===== src/rtl/uart_mmio.sv =====
// Memory-mapped UART stage: TX/RX byte FIFOs, sticky ovf/unf flags, registered read data.
// Define UART_MMIO_COUNTERS_EN to add cycle / TX-byte counters at 0x80000010..18.
module uart_mmio #(
    parameter int TX_DEPTH = 4,
    parameter int RX_DEPTH = 4
) (
    input  logic        clk,
    input  logic        reset_n,
    input  logic [31:0] addr,
    input  logic [31:0] wdata,
    input  logic        we,
    input  logic        re,
    output logic [31:0] rdata,
    output logic [7:0]  tx_data,
    output logic        tx_valid,
    input  logic        tx_ready,
    input  logic [7:0]  rx_data,
    input  logic        rx_valid,
    output logic        rx_ready
);
    localparam int TPW = $clog2(TX_DEPTH);
    localparam int RPW = $clog2(RX_DEPTH);
    localparam logic [TPW:0] TX_FULL = (TPW+1)'(TX_DEPTH);
    localparam logic [RPW:0] RX_FULL = (RPW+1)'(RX_DEPTH);

    localparam logic [31:0] A_CTL  = 32'h8000_0000;
    localparam logic [31:0] A_RXST = 32'h8000_0004;
    localparam logic [31:0] A_TXD  = 32'h8000_0008;
    localparam logic [31:0] A_RXD  = 32'h8000_000C;

    logic [7:0]     tx_mem [TX_DEPTH];
    logic [TPW-1:0] tx_wp, tx_rp;
    logic [TPW:0]   tx_count;
    logic [7:0]     rx_mem [RX_DEPTH];
    logic [RPW-1:0] rx_wp, rx_rp;
    logic [RPW:0]   rx_count;
    logic           tx_ovf, rx_unf;

    logic unused_wdata;
    assign unused_wdata = ^wdata[31:8];

    logic ctl_wr, tx_push, tx_acc, tx_drain, rd_pop, rx_enq, rx_pop, rx_uf;
    assign ctl_wr   = we && (addr == A_CTL);
    assign tx_push  = we && (addr == A_TXD);
    assign tx_acc   = tx_push && (tx_count < TX_FULL);
    assign tx_valid = (tx_count != '0);
    assign tx_data  = tx_mem[tx_rp];
    assign tx_drain = tx_valid && tx_ready;

    assign rx_ready = (rx_count < RX_FULL);
    assign rx_enq   = rx_valid && rx_ready;
    assign rd_pop   = re && (addr == A_RXD);
    assign rx_pop   = rd_pop && (rx_count != '0);
    assign rx_uf    = rd_pop && (rx_count == '0);

    // Storage arrays carry no reset: pointers/counts define what is valid.
    always_ff @(posedge clk) begin
        if (tx_acc) tx_mem[tx_wp] <= wdata[7:0];
        if (rx_enq) rx_mem[rx_wp] <= rx_data;
    end

    always_ff @(posedge clk or negedge reset_n) begin
        if (!reset_n) begin
            tx_wp    <= '0;
            tx_rp    <= '0;
            tx_count <= '0;
            rx_wp    <= '0;
            rx_rp    <= '0;
            rx_count <= '0;
            tx_ovf   <= 1'b0;
            rx_unf   <= 1'b0;
        end else begin
            if (tx_acc)   tx_wp <= tx_wp + 1'b1;
            if (tx_drain) tx_rp <= tx_rp + 1'b1;
            if (tx_acc && !tx_drain)      tx_count <= tx_count + 1'b1;
            else if (!tx_acc && tx_drain) tx_count <= tx_count - 1'b1;

            if (rx_enq) rx_wp <= rx_wp + 1'b1;
            if (rx_pop) rx_rp <= rx_rp + 1'b1;
            if (rx_enq && !rx_pop)      rx_count <= rx_count + 1'b1;
            else if (!rx_enq && rx_pop) rx_count <= rx_count - 1'b1;

            // A new event in the same cycle as a clear keeps the flag set.
            if (tx_push && !tx_acc)     tx_ovf <= 1'b1;
            else if (ctl_wr && wdata[1]) tx_ovf <= 1'b0;
            if (rx_uf)                  rx_unf <= 1'b1;
            else if (ctl_wr && wdata[0]) rx_unf <= 1'b0;
        end
    end

`ifdef UART_MMIO_COUNTERS_EN
    logic [31:0] cyc_cnt, txb_cnt;
    logic        cnt_clr;
    assign cnt_clr = we && (addr == 32'h8000_0018);

    always_ff @(posedge clk or negedge reset_n) begin
        if (!reset_n) begin
            cyc_cnt <= '0;
            txb_cnt <= '0;
        end else if (cnt_clr) begin
            cyc_cnt <= '0;
            txb_cnt <= '0;
        end else begin
            cyc_cnt <= cyc_cnt + 32'd1;
            if (tx_drain) txb_cnt <= txb_cnt + 32'd1;
        end
    end
`endif

    logic [31:0] rd_nxt;
    always_comb begin
        rd_nxt = '0;
        case (addr)
            A_CTL:  rd_nxt = {29'b0, tx_ovf, rx_unf, (tx_count < TX_FULL)};
            A_RXST: rd_nxt = {31'b0, (rx_count != '0)};
            A_RXD:  if (rx_count != '0) rd_nxt = {24'b0, rx_mem[rx_rp]};
`ifdef UART_MMIO_COUNTERS_EN
            32'h8000_0010: rd_nxt = cyc_cnt;
            32'h8000_0014: rd_nxt = txb_cnt;
`endif
            default: rd_nxt = '0;
        endcase
    end

    always_ff @(posedge clk or negedge reset_n) begin
        if (!reset_n) rdata <= '0;
        else          rdata <= rd_nxt;
    end
endmodule


===== config.mk =====
export PLATFORM = ihp-sg13g2
export DESIGN_NAME = uart_mmio
export DESIGN_NICKNAME = d
export VERILOG_FILES = /design/src/rtl/uart_mmio.sv
export SDC_FILE = /design/constraint.sdc
export NUM_CORES = 1
export LEC_CHECK = 0
export ABC_AREA = 1
export BUFFER_PORTS_ARGS = -buffer_cell sg13g2_buf_1
export CAP_MARGIN = 30
export CELL_PAD_IN_SITES_DETAIL_PLACEMENT = 1
export CELL_PAD_IN_SITES_GLOBAL_PLACEMENT = 2
export CORE_MARGIN = 20
export CORE_UTILIZATION = 34
export DETAILED_ROUTE_END_ITERATION = 12
export PLACE_DENSITY = 0.87
export REMOVE_ABC_BUFFERS = 1
export SYNTH_ARGS = -nofsm -noshare
export SYNTH_HDL_FRONTEND = slang
export SYNTH_SLANG_ARGS = --single-unit

===== constraint.sdc =====
create_clock -name clk -period 1.5 [get_ports clk]
set_clock_uncertainty 0.05 [all_clocks]
set_input_delay 0.3 -clock clk [delete_from_list [all_inputs] [get_ports clk]]
set_output_delay 0.3 -clock clk [all_outputs]
set_load 0.01 [all_outputs]

== After elaboration in Yosys (flattened, before gate mapping) ==
Memories as Yosys holds them, arrays and structs flattened.
Index checks and enable logic that the tools add are counted.

* Register bits: 48
* Memory bits (writable): 64
* Input port bits: 78
* Output and inout port bits: 42
* Word-level logic and storage cells: 65
* Memories kept: 2

{| class="wikitable"
|+ Memories
! memory !! depth !! width !! rd ports !! clocked after memory_dff !! write ports !! line !! source
|-
| rx_mem || 4 || 8 || 1 || 0 || 1 || 34 || <nowiki>logic [7:0] rx_mem [RX_DEPTH];</nowiki>
|-
| tx_mem || 4 || 8 || 1 || 0 || 1 || 31 || <nowiki>logic [7:0] tx_mem [TX_DEPTH];</nowiki>
|}

* Add/subtract/negate cells: 8
* $lt $le $gt $ge: 2
* Equality and inequality tests: 4
* Muxes and demuxes: 14
* Reduce and logical (&&, ||, !) cells: 26

{| class="wikitable"
|+ Operator list
! cell !! number
|-
| 32-bit equality test, second input constant || 4
|-
| 8-bit case mux with 3 select lines || 1
|-
| 1-bit logical AND || 15
|-
| 3-bit 2-to-1 mux || 4
|-
| 2-bit by 1-bit adder with 2-bit output, second input constant || 4
|-
| 1-bit 2-to-1 mux || 8
|-
| 8-bit 2-to-1 mux || 1
|-
| 2-bit nonzero test || 4
|-
| 3-bit by 1-bit adder with 3-bit output, second input constant || 2
|-
| 3-bit < comparator, second input constant || 2
|-
| 3-bit nonzero test || 2
|-
| 3-bit by 1-bit subtractor with 3-bit output, second input constant || 2
|-
| 1-bit zero test || 4
|-
| 3-bit zero test || 1
|}

== Depth between registers and ports, before layout ==
Gate-level depths: netlist (run 1).

* Depth in word-level cells: 7
* Gate-level depth with buffers: 13

== Worst setup path after synthesis (run 1) ==
Ideal clock, no wire load.

* Path kind: input -> register
* Start: input addr[19]
* End: register tx_count[1]
* Arrival: 1.201 ns
* Data required time: 1.324 ns
* Slack: 0.122 ns
* Stages on the path: 12
* Path buffers: 0
* Cell sequence: nor2_2 nand3b_1 nor2_2 nand3_1 nor3_2 nand2_2 nor2_2 nand2_2 nor2b_2 nand2_2 nand2_2 o21ai_1

* Longest elaborated chain between the ends: 6

{| class="wikitable"
|+ RTL lines
! what !! line !! source
|-
| from (decl) || 9 || <nowiki>input logic [31:0] addr,</nowiki>
|-
| 32-bit equality test (*) || 44 || <nowiki>assign tx_push = we && (addr == A_TXD);</nowiki>
|-
| 1-bit logical AND (*) || 44 ||
|-
| 1-bit logical AND (*) || 45 || <nowiki>assign tx_acc = tx_push && (tx_count < TX_FULL);</nowiki>
|-
| 1-bit zero test || 76 || <nowiki>else if (!tx_acc && tx_drain) tx_count <= tx_count - 1'b1;</nowiki>
|-
| 1-bit logical AND || 76 ||
|-
| 2-bit nonzero test (no source line) || -- ||
|-
| to (signal assigned) || 75 || <nowiki>if (tx_acc && !tx_drain) tx_count <= tx_count + 1'b1;</nowiki>
|-
| to (signal assigned) || 76 ||
|-
| to (decl) || 33 || <nowiki>logic [TPW:0] tx_count;</nowiki>
|}

Mark *: on every way between the ends. The rest lies on a longest branch, timed or not.
A chain may end at the register's enable or synchronous reset.

== Worst setup path after layout (run 1) ==
* Start: register tx_rp[0]
* End: output tx_data[0]

* Longest elaborated chain between the ends: 1

{| class="wikitable"
|+ RTL lines
! what !! line !! source
|-
| from (decl) || 32 || <nowiki>logic [TPW-1:0] tx_wp, tx_rp;</nowiki>
|-
| from (signal assigned) || 74 || <nowiki>if (tx_drain) tx_rp <= tx_rp + 1'b1;</nowiki>
|-
| memory read 4 x 8 bit || -- ||
|-
| to (decl) || 14 || <nowiki>output logic [7:0] tx_data,</nowiki>
|}

No other way between the ends.

==> out/results.md, run 1 <==
| Parameter | Reported | Unit |
| --- | --- | --- |
| Drt drc | 0 | - |
| Number of antenna violations at the first check in global routing | 0 | - |
| Top-area cell type share of the netlist area | 55.2 | % |
| Clock insertion delay at the later pin of the skew report | 0.30 | ns |
| Max-cap violations | 0 | - |
| Critical path's top delay family | buffers and inverters | - |
| Sequential fraction of the synthesis area | 55.2 | % |
| Diode count | 0 | - |
| Static Leak | 752 | nW |
| Post-CTS Setup Inserts | 0 | - |
| Total length of routed wires | 17.4 | mm |
| Global-route wire length before repair | 27.1 | mm |
| Row Count | 39 | - |
| Finished Cell Area | 0.00992 | mm² |
| Source of the worst register-to-register timing path | tx_count[0]$_DFFE_PN0P_ | - |
| Well-Tap Cells | 0 | - |
| Power Dens Cells | 761 | mW/mm² |
| Yosys cell types | 27 | - |
| Post-synthesis sequential element count | 88 | - |
| GRT Total Usage | 6.56 | % |
| CP max stage cell | sg13g2_dfrbpq_1 | - |
| Start point of the worst hold path | re | - |
| Drt pass-1 iters | 4 | - |
| ANT nets after route | 0 | - |
| Number of warning messages in the yosys log | 1 | - |
| Per-cell routed wire length | 24.5 | µm |
| Logic gate share of total power | 14.7 | % |
| Initial standard-cell utilization of the core | 35.0 | % |
| Routability Congestion | 0.499 | - |
| Critical path required time | 1.15 | ns |
| Final-layout setup total negative slack | 0 | ns |
| Cell area after placement | 0.00912 | mm² |
| Endpoints failing setup | 0 | - |
| Maximum clock frequency | 0.707 | GHz |
| Run status | complete, but fails checks | - |
| Vertical extent of the die | 192 | µm |
| Unrepaired setup endpoints after global routing | true | - |
| Data arrival time of the worst path | 1.06 | ns |
| Count of vias placed by the detailed router | 3793 | - |
| Setup Crit Path Kind | reg -> out | - |
| Actual transition at the worst max-transition pin | 0.281 | ns |
| Total Die Area | 0.0367 | mm² |
| Largest net degree at the start of global routing | 17 | - |
| Final Net Count | 781 | - |
| Worst path cell trace | inv_1 > buf_2 > nand2_1 > a22oi_1 > buf_1 | - |
| Core area | 0.0223 | mm² |
| Clock Root Buffer | sg13g2_buf_8 | - |
| Number of instances in the synthesized netlist | 509 | - |
| Sort of element at the end of the critical path | output port | - |
| Post-synthesis cell area | 0.00780 | mm² |
| DPL Wire Length | 13.9 | mm |
| Crit path buf inv count | 3 | - |
| Clock share of power | 31.1 | % |
| Max incr delay on CP | 0.22 | ns |
| Worst slew margin relative to its limit | 88.8 | % |
| Clock tree from TritonCTS | done | - |
| Area leader, netlist | sg13g2_dfrbpq_1 | - |
| Initial DRC count | 152 | - |
| Total overflow reported by the global router | 0 | - |
| Number of sinks on the clock net | 88 | - |
| Hold Crit Class | in -> reg | - |
| DR top layer | Metal4 | - |
| Count of input and output buffers | 71 | - |
| Detailed-routing wirelength on Metal2 | 10.6 | mm |
| CTS buffer count | 17 | - |
| Count of H-tree levels built during CTS | 4 | - |
| Number of hold-slack violations in the final timing report | 0 | - |
| Type of element launching the critical path | register | - |
| Biggest area contributors in the synthesized netlist | sg13g2_dfrbpq_1 55%, sg13g2_nand2_1 11%, sg13g2_o21ai_1 8.8%, sg13g2_nor2_1 3.8%, sg13g2_buf_1 3.2% | - |
| Maximum number of buffers from clock root to sink | 2 | - |
| Net switching power | 1.64 | mW |
| Internal portion of total power | 5.90 | mW |
| Via density per instance | 5.35 | - |
| Final slew viol count | 0 | - |
| Clock-pin slew reported for the worst setup and hold paths after clock tree synthesis | 0.03 | ns |
| Vias in the first global route | 4000 | - |
| Routed length on Metal3 | 6.59 | mm |
| Final cycle utilization of the critical path | 94.3 | % |
| Boundary pin count | 120 | - |
| Share of power burned in registers | 54.2 | % |
| Minimum clock period after layout | 1.41 | ns |
| Violations in the final reports | fanout limit | - |
| Worst-case vdd ir drop | 0.00654 | V |
| CP Launch Point | tx_rp[0]$_DFFE_PN0P_ | - |
| Fraction of power spent switching nets | 21.8 | % |
| Average footprint of a synthesized cell | 15.3 | µm² |
| DR WL Metal4 | 164 | µm |
| Number of max-fanout violations in the final report | 1 | - |
| Top fanout value on the critical path | 8 | - |
| Die Span X | 192 | µm |
| Fraction of final layout cells sized beyond drive strength 1 | 7.48 | % |
| Relative area change from synthesis to final layout | 27.2 | % |
## final timing paths
kind                            cells past startpoint                 endpoint  slack [ns]
worst max-delay path                                5               tx_data[0]        0.09
worst min-delay path                                3       rx_unf$_DFFE_PN0P_        0.15
worst max register to register                      8  tx_count[2]$_DFFE_PN0P_        0.18
worst min register to register                      2   tx_mem[0][0]$_DFFE_PP_        0.24
max in group asynchronous                           2  rx_count[2]$_DFFE_PN0P_        0.80
min in group asynchronous                           1       rdata[7]$_DFF_PN0_        0.27
## worst register-to-register path: stages (launching register included)
cell             delay (ns)
sg13g2_dfrbpq_1        0.22
sg13g2_nor3_1          0.25
sg13g2_nor2_2          0.14
sg13g2_nor2_2          0.13
sg13g2_nor2_1          0.09
sg13g2_a21oi_1         0.13
sg13g2_o21ai_1         0.10
sg13g2_nand2_1         0.04
sg13g2_nand2_1         0.05
## routing by layer
layer   global-route usage [%]  vias up
Metal3                    9.15       36
Metal2                    18.2     1745
Metal1                       -     2012
Metal4                       0        0
Metal5                       0        -
## power by group through the flow
stage | sequential, mW | clock (mW) | combinational, mW
final | 4.09 | 2.35 | 1.11
after global routing | 4.12 | 2.47 | 1.28
after CTS | 4.09 | 2.39 | 1.12
after detailed placement | 4.11 | 0 | 1.10
after global placement | 4.10 | 0 | 1.03
after floorplan | 4.08 | 0 | 0.662
## cell usage after synthesis
cell type	count
sg13g2_nor4_1	5
sg13g2_nor2_2	8
sg13g2_a21oi_1	25
sg13g2_a21o_1	3
sg13g2_buf_4	7
sg13g2_o21ai_1	76
sg13g2_xnor2_1	8
sg13g2_xor2_1	1
sg13g2_inv_2	1
sg13g2_nor3_1	6
sg13g2_a22oi_1	12
sg13g2_nor2_1	41
sg13g2_tiehi	1
sg13g2_nand2b_1	7
sg13g2_nand2_1	113
sg13g2_dfrbpq_1	88
sg13g2_nand3b_1	2
sg13g2_buf_1	34
sg13g2_nand4_1	2
sg13g2_nor3_2	1
sg13g2_nand2_2	6
sg13g2_nor2b_2	1
sg13g2_and2_1	1
sg13g2_inv_1	43
sg13g2_buf_2	1
sg13g2_tielo	1
sg13g2_nand3_1	15
## cells in the final DEF, fill, tap and decap left out
master | synthesis | final
sg13g2_nor2_2 | 8 | 8
sg13g2_a22oi_1 | 12 | 12
sg13g2_buf_4 | 7 | 13
sg13g2_buf_16 | 0 | 16
sg13g2_xnor2_1 | 8 | 8
sg13g2_nor3_2 | 1 | 1
sg13g2_nor2b_2 | 1 | 1
sg13g2_dfrbpq_1 | 88 | 88
sg13g2_buf_8 | 0 | 1
sg13g2_xor2_1 | 1 | 1
sg13g2_and2_1 | 1 | 1
sg13g2_nand3b_1 | 2 | 2
sg13g2_o21ai_1 | 76 | 76
sg13g2_nand2_2 | 6 | 6
sg13g2_buf_2 | 1 | 5
sg13g2_tiehi | 1 | 64
sg13g2_a21oi_2 | 0 | 1
sg13g2_nand4_1 | 2 | 2
sg13g2_a21o_1 | 3 | 3
sg13g2_nor2_1 | 41 | 41
sg13g2_nand2b_1 | 7 | 7
sg13g2_nor3_1 | 6 | 6
sg13g2_inv_1 | 43 | 51
sg13g2_nand3_1 | 15 | 15
sg13g2_tielo | 1 | 24
sg13g2_nor4_1 | 5 | 5
sg13g2_inv_2 | 1 | 1
sg13g2_buf_1 | 34 | 113
sg13g2_nand2_1 | 113 | 113
sg13g2_a21oi_1 | 25 | 24
## cell type report
cell class / count / area (µm²)
sequential: 88 / 4310
clock buffer: 17 / 749
multi-input combinational: 333 / 2880
fill: 1585 / 12400
clock inverter: 8 / 43.5
tie: 88 / 639
inverter: 44 / 241
timing repair buffer: 131 / 1050
## logic make-up after synthesis
group                     after synthesis  synth area share [%]
DFF                                    88                  55.2
and+or+nand+nor                       208                  21.3
buffers and inverters                  86                  7.67
AOI/OAI and AO/OA                     116                  13.9
xor gates and xnor gates                9                  1.67
other                                   2                 0.186
## metrics by stage
| step | cells | setup WS (ns) | hold WS (ns) | power [mW] | utilization [%] |
|---|---|---|---|---|---|
| after floorplan | 553 | -0.0527 | 0.215 | 4.74 | - |
| after global placement | 684 | -0.0720 | 0.225 | 5.13 | 40.9 |
| after detailed placement | 684 | -0.131 | 0.233 | 5.21 | 40.9 |
| after CTS | 709 | 0.0441 | 0.136 | 7.60 | 44.5 |
| after global routing | 709 | -0.0163 | 0.151 | 7.87 | 44.5 |
| final | 709 | 0.0859 | 0.148 | 7.55 | 44.5 |
## state kept, by name, indices dropped and copies added, names as in the netlist
signal	cells
rdata	8
rx_count	3
rx_mem	32
rx_rp	2
rx_unf	1
rx_wp	2
tx_count	3
tx_mem	32
tx_ovf	1
tx_rp	2
tx_wp	2
## timing repair
item / CTS / global route
hold buffers: 0 / 0
resized for setup: 2 / 1
setup endpoints to repair: 3 / 5
(Power assumes the default switching activity.)
==> run 2: changes to the inputs <==
--- a/config.mk
+++ b/config.mk
@@ -5,15 +5,14 @@
 export SDC_FILE = /design/constraint.sdc
 export NUM_CORES = 1
 export LEC_CHECK = 0
-export ABC_AREA = 1
 export BUFFER_PORTS_ARGS = -buffer_cell sg13g2_buf_1
 export CAP_MARGIN = 30
 export CELL_PAD_IN_SITES_DETAIL_PLACEMENT = 1
 export CELL_PAD_IN_SITES_GLOBAL_PLACEMENT = 2
 export CORE_MARGIN = 20
-export CORE_UTILIZATION = 34
+export CORE_UTILIZATION = 37
 export DETAILED_ROUTE_END_ITERATION = 12
-export PLACE_DENSITY = 0.87
+export PLACE_DENSITY = 0.86
 export REMOVE_ABC_BUFFERS = 1
 export SYNTH_ARGS = -nofsm -noshare
 export SYNTH_HDL_FRONTEND = slang
==> run 2 against run 1 <==
  * The run still ends with fanout limit unresolved
  * Fmax is 0.47% higher
  * Global-route usage is 0.64 points lower
  * Sequential power is 21% lower
  * Combinational power is 62% lower
  * Synthesized cell count is 39% lower
  * Cell area is 6.5% lower
  * Final cell count is 32% lower
  * Critical path type unchanged
  * Largest power group unchanged
==> out/results.md, run 2 <==
| Parameter | Reported | Unit |
| --- | --- | --- |
| Run status | complete, but fails checks | - |
| Violations in the final reports | fanout limit | - |
| Minimum clock period after layout | 1.41 | ns |
| Number of instances in the synthesized netlist | 308 | - |
| Area leader, netlist | sg13g2_dfrbpq_1 | - |
| Routability Congestion | 0.532 | - |
| Worst-case vdd ir drop | 0.00419 | V |
| Yosys cell types | 30 | - |
| Placed cells | 456 | - |
| CP max stage cell | sg13g2_mux4_1 | - |
| GRT Total Usage | 5.92 | % |
| Initial DRC count | 83 | - |
| Critical path required time | 1.15 | ns |
| Total length of routed wires | 13.9 | mm |
| Drt drc | 0 | - |
| Average footprint of a synthesized cell | 24.0 | µm² |
| Data arrival time of the worst path | 1.06 | ns |
| Vias in the first global route | 3025 | - |
| Post-synthesis sequential element count | 88 | - |
| Clock insertion delay at the later pin of the skew report | 0.29 | ns |
| Number of max-fanout violations in the final report | 1 | - |
| Drt pass-1 iters | 4 | - |
| Boundary pin count | 120 | - |
| Power Dens Cells | 648 | mW/mm² |
| Share of power burned in registers | 54.1 | % |
| Internal portion of total power | 5.10 | mW |
| Number of sinks on the clock net | 88 | - |
| Net switching power | 0.916 | mW |
| Share of cell area taken by muxes after synthesis | 24.5 | % |
| Max incr delay on CP | 0.27 | ns |
| Most common cell in the synthesized netlist | sg13g2_dfrbpq_1 | - |
| Endpoints failing setup | 0 | - |
| Count of vias placed by the detailed router | 2583 | - |
| Final slew viol count | 0 | - |
| Clock share of power | 38.9 | % |
| Top-area cell type share of the netlist area | 58.4 | % |
| Sequential fraction of the synthesis area | 58.4 | % |
| Die Span X | 181 | µm |
| Number of antenna violations at the first check in global routing | 0 | - |
| Final cycle utilization of the critical path | 93.8 | % |
| Number of warning messages in the yosys log | 1 | - |
| Leading cell types in the layout, fill and taps excluded | 88 x sg13g2_dfrbpq_1, 82 x sg13g2_buf_1, 66 x sg13g2_mux2_1 | - |
| CTS buffer count | 17 | - |
| Count of input and output buffers | 71 | - |
| Number of standard cells in the layout, taps in and fillers out | 481 | - |
| Parity-gate share of the synthesized area counting xor and xnor cells | 2.36 | % |
| Simple-gate area share of the yosys netlist | 8.14 | % |
| Diode count | 0 | - |
| Type of element launching the critical path | register | - |
| Static Leak | 629 | nW |
| DPL Wire Length | 10.8 | mm |
| Core area | 0.0191 | mm² |
| Fraction of final layout cells sized beyond drive strength 1 | 6.65 | % |
| Most common library cell in the layout ignoring fill and taps | sg13g2_dfrbpq_1 | - |
| Actual transition at the worst max-transition pin | 0.267 | ns |
| Initial standard-cell utilization of the core | 38.5 | % |
| Overall power consumption | 6.01 | mW |
| Worst slew margin relative to its limit | 89.3 | % |
| Number of hold-slack violations in the final timing report | 0 | - |
| Fraction of power spent switching nets | 15.2 | % |
| Worst path cell trace | buf_4 > mux4_1 > buf_1 | - |
| Synth Flop Type | sg13g2_dfrbpq_1 | - |
| Largest registers in the final layout | rx_mem: 32 flops, tx_mem: 32 flops, rdata: 8 flops | - |
| Commonest cells in the synthesized netlist | 88 x sg13g2_dfrbpq_1, 66 x sg13g2_mux2_1, 29 x sg13g2_buf_1 | - |
| Post_cts resized | 0 | - |
| Maximum clock frequency | 0.710 | GHz |
| Top fanout value on the critical path | 8 | - |
| Area of all sequential standard cells | 0.00431 | mm² |
| Sort of element at the end of the critical path | output port | - |
| Post-CTS Setup Inserts | 0 | - |
| Vertical extent of the die | 181 | µm |
| Setup Crit Path Kind | reg -> out | - |
| Post-synthesis cell area | 0.00738 | mm² |
| Total area of multi-input combinational cells | 0.00272 | mm² |
| Via density per instance | 5.37 | - |
| Maximum number of buffers from clock root to sink | 2 | - |
| Total of fill cells in the finished design | 1209 | - |
| Row Count | 36 | - |
| Biggest area contributors in the synthesized netlist | sg13g2_dfrbpq_1 58%, sg13g2_mux2_1 16%, sg13g2_mux4_1 8.3%, sg13g2_buf_1 2.9%, sg13g2_xnor2_1 2.0% | - |
| ANT nets after route | 0 | - |
| Clock Root Buffer | sg13g2_buf_8 | - |
| Final Net Count | 553 | - |
| Clock-pin slew reported for the worst setup and hold paths after clock tree synthesis | 0.03 | ns |
| Global-route wire length before repair | 21.5 | mm |
| End-of-flow core utilization | 48.5 | % |
| Total overflow reported by the global router | 0 | - |
| Well-Tap Cells | 0 | - |
| Complex-gate fraction of the synthesized area | 1.92 | % |
| Clock tree from TritonCTS | done | - |
| # hold bufs at CTS | 0 | - |
| Main combinational cell family by area after synthesis | multiplexers | - |
| Per-cell routed wire length | 28.9 | µm |
| Hold Crit Class | in -> reg | - |
| Relative area change from synthesis to final layout | 25.8 | % |
| Count of H-tree levels built during CTS | 4 | - |
| Logic gate share of total power | 7.0 | % |
| Largest net degree at the start of global routing | 17 | - |
| Max-cap violations | 0 | - |
| Unrepaired setup endpoints after global routing | false | - |
| Total Die Area | 0.0328 | mm² |
[run 2: cell types whose count changed in the layout (fill, tap and decap cells not counted), sizes merged, moves of 16 or more]
cell and delta:
buf -36, mux4 +16, a21oi -21, inv -31
mux2 +66, nor2 -38, nand2 -108, o21ai -71
[run 2: cell type report]
cell class	count	share of cell area, %
Clock buffer	17	8.07
Clock inverter	8	0.469
Inverter	13	0.762
Multi-Input combinational cell	172	29.3
Sequential cell	88	46.4
Tie cell	88	6.88
Timing Repair Buffer	95	8.03
[run 2: cells by family after synthesis]
group	count (synthesis)
multiplexers	82
AO/OA/AOI/OAI	14
flip-flops	88
buffers and inverters	46
other	2
AND/OR/NAND/NOR	64
XOR/XNOR	12
[run 2: per-stage QoR]
stage | hold slack (ns) | setup TNS, ns | setup WS [ns] | instance area (µm²)
after floorplan | 0.223 | -8.29 | -0.277 | 7740
after CTS | 0.165 | 0 | 0.0664 | 9280
after detailed placement | 0.245 | -5.28 | -0.169 | 8490
final | 0.184 | 0 | 0.0925 | 9280
after global routing | 0.170 | 0 | 0.0308 | 9280
after global placement | 0.240 | -3.40 | -0.129 | 8490
[run 2: path summary, 6_finish.rpt]
kind | start | end | slack (ns) | cells past startpoint
worst max-delay path | tx_rp[0]$_DFFE_PN0P_ | tx_data[1] | 0.09 | 3
worst min-delay path | rx_data[6] | rx_mem[3][6]$_DFFE_PP_ | 0.18 | 2
worst max register to register | rx_count[0]$_DFFE_PN0P_ | rx_count[1]$_DFFE_PN0P_ | 0.26 | 6
worst min register to register | tx_rp[0]$_DFFE_PN0P_ | tx_rp[0]$_DFFE_PN0P_ | 0.25 | 1
max in group asynchronous | reset_n | rx_rp[1]$_DFFE_PN0P_ | 0.84 | 2
min in group asynchronous | reset_n | rdata[0]$_DFF_PN0_ | 0.22 | 1
[run 2: metal layers]
| metal | routed length [µm] | vias up | global-route usage, % |
|---|---|---|---|
| Metal3 | 5600 | 6 | 8.89 |
| Metal2 | 8250 | 1153 | 15.5 |
| Metal1 | - | 1424 | - |
| Metal4 | 32 | 0 | 0 |
| Metal5 | 0 | - | 0 |
[run 2: worst max-delay path, delay by kind of cell, from the launching register on]
kind | cells | cell delay, ns
buf+inv | 2 | 0.29
flops | 1 | 0.21
mux | 1 | 0.27
[run 2: power groups by stage]
stage	sequential, mW	combinational [mW]	clock, mW
finish	3.25	0.421	2.34
global route	3.26	0.449	2.48
CTS	3.25	0.416	2.40
detailed placement	3.28	0.414	0
global placement	3.28	0.413	0
floorplan	3.31	0.281	0
==> run 3: changes to the inputs <==
--- a/config.mk
+++ b/config.mk
@@ -9,9 +9,9 @@
 export CAP_MARGIN = 30
 export CELL_PAD_IN_SITES_DETAIL_PLACEMENT = 1
 export CELL_PAD_IN_SITES_GLOBAL_PLACEMENT = 2
-export CORE_MARGIN = 20
 export CORE_UTILIZATION = 37
 export DETAILED_ROUTE_END_ITERATION = 12
+export MAX_ROUTING_LAYER = Metal4
 export PLACE_DENSITY = 0.86
 export REMOVE_ABC_BUFFERS = 1
 export SYNTH_ARGS = -nofsm -noshare
==> run 3 against run 2 <==
  * The run still ends with fanout limit unresolved
  * Register-to-register slack about the same
  * Via count increased by 2.6%
  * Count of clock-buffer cells in the layout unchanged
  * Clock power about the same
  * Worst setup slack improved by 0.014 ns
  * Sequential power about the same
  * Global-route usage increased by 2.9 points
  * Largest power group unchanged
==> out/results.md, run 3 (same netlist as run 2, synthesis figures left out) <==
| Parameter | Reported | Unit |
| --- | --- | --- |
| Run status | complete, but fails checks | - |
| Violations in the final reports | fanout limit | - |
| Crit path buf inv count | 2 | - |
| Actual transition at the worst max-transition pin | 0.278 | ns |
| Total overflow reported by the global router | 0 | - |
| Data arrival time of the worst path | 1.04 | ns |
| Count of input and output buffers | 71 | - |
| Sort of element at the end of the critical path | output port | - |
| Well-Tap Cells | 0 | - |
| Total of fill cells in the finished design | 1217 | - |
| DR WL Metal4 | 126 | µm |
| Initial DRC count | 100 | - |
| CP Launch Point | tx_rp[0]$_DFFE_PN0P_ | - |
| Worst-case hold slack | 0.187 | ns |
| Final Net Count | 555 | - |
| Initial standard-cell utilization of the core | 38.5 | % |
| Post-CTS Setup Inserts | 0 | - |
| Number of standard cells in the layout, taps in and fillers out | 483 | - |
| Largest registers in the final layout | rx_mem: 32 flops, tx_mem: 32 flops, rdata: 8 flops | - |
| Routed length on Metal3 | 5.58 | mm |
| GRT Total Usage | 8.79 | % |
| Worst path cell trace | buf_4 > mux4_1 > buf_1 | - |
| Final cycle utilization of the critical path | 92.9 | % |
| Worst-case vdd ir drop | 0.0139 | V |
| Max incr delay on CP | 0.27 | ns |
| Detailed-routing wirelength on Metal2 | 8.26 | mm |
| Max-cap violations | 0 | - |
| Drt drc | 0 | - |
| CTS buffer count | 17 | - |
| Number of hold-slack violations in the final timing report | 0 | - |
| Count of vias placed by the detailed router | 2650 | - |
| Minimum clock period after layout | 1.39 | ns |
| Drt pass-1 iters | 4 | - |
| Diode count | 0 | - |
| Unrepaired setup endpoints after global routing | false | - |
| Clock insertion delay at the later pin of the skew report | 0.30 | ns |
| Global-route wire length before repair | 21.7 | mm |
| Hold Crit Class | in -> reg | - |
| CP Capture Point | tx_data[0] | - |
| Most common library cell in the layout ignoring fill and taps | sg13g2_dfrbpq_1 | - |
| Number of max-fanout violations in the final report | 1 | - |
| Final-layout setup total negative slack | 0 | ns |
| Stages on the worst setup path | 3 | - |
| Total area of multi-input combinational cells | 0.00272 | mm² |
| Placed cells | 458 | - |
| Total Die Area | 0.0310 | mm² |
| Relative area change from synthesis to final layout | 26.1 | % |
| Static Leak | 628 | nW |
| Count of H-tree levels built during CTS | 4 | - |
| Clock-pin slew reported for the worst setup and hold paths after clock tree synthesis | 0.03 | ns |
| Boundary pin count | 120 | - |
| Reg-to-reg setup timing slack | 0.25 | ns |
| Depth of the worst register-to-register path | 6 | - |
| Source of the worst register-to-register timing path | rx_count[0]$_DFFE_PN0P_ | - |
| Top fanout value on the critical path | 8 | - |
| ANT nets after route | 0 | - |
| Clock Root Buffer | sg13g2_buf_8 | - |
| Fraction of final layout cells sized beyond drive strength 1 | 7.25 | % |
| Clock tree from TritonCTS | done | - |
| Capturing point of the worst reg2reg path | rx_count[1]$_DFFE_PN0P_ | - |
| Setup Crit Path Kind | reg -> out | - |
| Area of all sequential standard cells | 0.00431 | mm² |
| Maximum number of buffers from clock root to sink | 2 | - |
| Pre-CTS setup slack | -0.131 | ns |
| Routability Congestion | 0.598 | - |
| Die Span X | 176 | µm |
| DPL Wire Length | 10.6 | mm |
| Core area | 0.0191 | mm² |
| Largest net degree at the start of global routing | 17 | - |
| Critical path's top delay family | buffers and inverters | - |
| Power Dens Cells | 648 | mW/mm² |
| Vias in the first global route | 3076 | - |
| Worst slew margin relative to its limit | 88.9 | % |
| Row Count | 36 | - |
| Number of antenna violations at the first check in global routing | 0 | - |
| Total length of routed wires | 14.0 | mm |
| CP max stage cell | sg13g2_mux4_1 | - |
| Maximum clock frequency | 0.718 | GHz |
| Per-cell routed wire length | 28.9 | µm |
| Vertical extent of the die | 176 | µm |
| Number of sinks on the clock net | 88 | - |
| DR top layer | Metal4 | - |
| Critical path required time | 1.15 | ns |
| Leading cell types in the layout, fill and taps excluded | 88 x sg13g2_dfrbpq_1, 81 x sg13g2_buf_1, 66 x sg13g2_mux2_1 | - |
| Endpoints failing setup | 0 | - |
| PnR worst setup slack | 0.106 | ns |
| # hold bufs at CTS | 0 | - |
| Type of element launching the critical path | register | - |
| Via density per instance | 5.49 | - |
| Final slew viol count | 0 | - |
| Post_cts resized | 0 | - |
[run 3: changes by cell type in the layout (fill, tap and decap cells not counted)]
| cell | change |
|---|---|
| sg13g2_buf_2 | +3 |
| sg13g2_buf_1 | -1 |
[run 3: layout make-up]
cell class	instances	area share [%]
repair buffers	97	8.23
inverters	13	0.761
flip-flops and latches	88	46.3
clock buffers	17	8.06
multi-input cells	172	29.3
tie cells	88	6.87
clock inverters	8	0.468
[run 3: metal layers]
| layer | GRT usage [%] | vias up |
|---|---|---|
| Metal1 | - | 1426 |
| Metal2 | 17.0 | 1200 |
| Metal3 | 9.17 | 24 |
| Metal4 | 0.0729 | 0 |
| Metal5 | - | - |
[run 3: report_power, final]
| part | internal (mW) | total [mW] | switching [mW] |
|---|---|---|---|
| combinational | 0.276 | 0.435 | 0.158 |
| sequential | 3.21 | 3.25 | 0.0342 |
| clock | 1.61 | 2.35 | 0.740 |
[run 3: worst min path at each step]
stage / from / to / slack, ns / cells after the start
CTS: wdata[2] / tx_mem[2][2]$_DFFE_PP_ / 0.17 / 2
global placement: tx_rp[0]$_DFFE_PN0P_ / tx_rp[0]$_DFFE_PN0P_ / 0.24 / 1
global route: wdata[4] / tx_mem[2][4]$_DFFE_PP_ / 0.15 / 2
floorplan: tx_ovf$_DFFE_PN0P_ / tx_ovf$_DFFE_PN0P_ / 0.22 / 2
finish: wdata[2] / tx_mem[2][2]$_DFFE_PP_ / 0.19 / 2
detailed placement: rx_wp[0]$_DFFE_PN0P_ / rx_wp[0]$_DFFE_PN0P_ / 0.25 / 1
[run 3: worst register-to-register path, stage delays in order (launching register included)]
cell             delay (ns)
sg13g2_dfrbpq_1        0.25
sg13g2_nor3_1          0.13
sg13g2_or4_1           0.17
sg13g2_nor4_1          0.13
sg13g2_buf_2           0.14
sg13g2_mux2_1          0.17
sg13g2_xnor2_1         0.09
[run 3: metrics by stage]
| step | power (mW) | cell area [µm²] | utilization (%) |
|---|---|---|---|
| after floorplan | 3.59 | 7740 | - |
| after global routing | 6.21 | 9300 | 48.6 |
| final | 6.03 | 9300 | 48.6 |
| after global placement | 3.70 | 8510 | 44.5 |
| after CTS | 6.07 | 9300 | 48.6 |
| after detailed placement | 3.71 | 8510 | 44.5 |
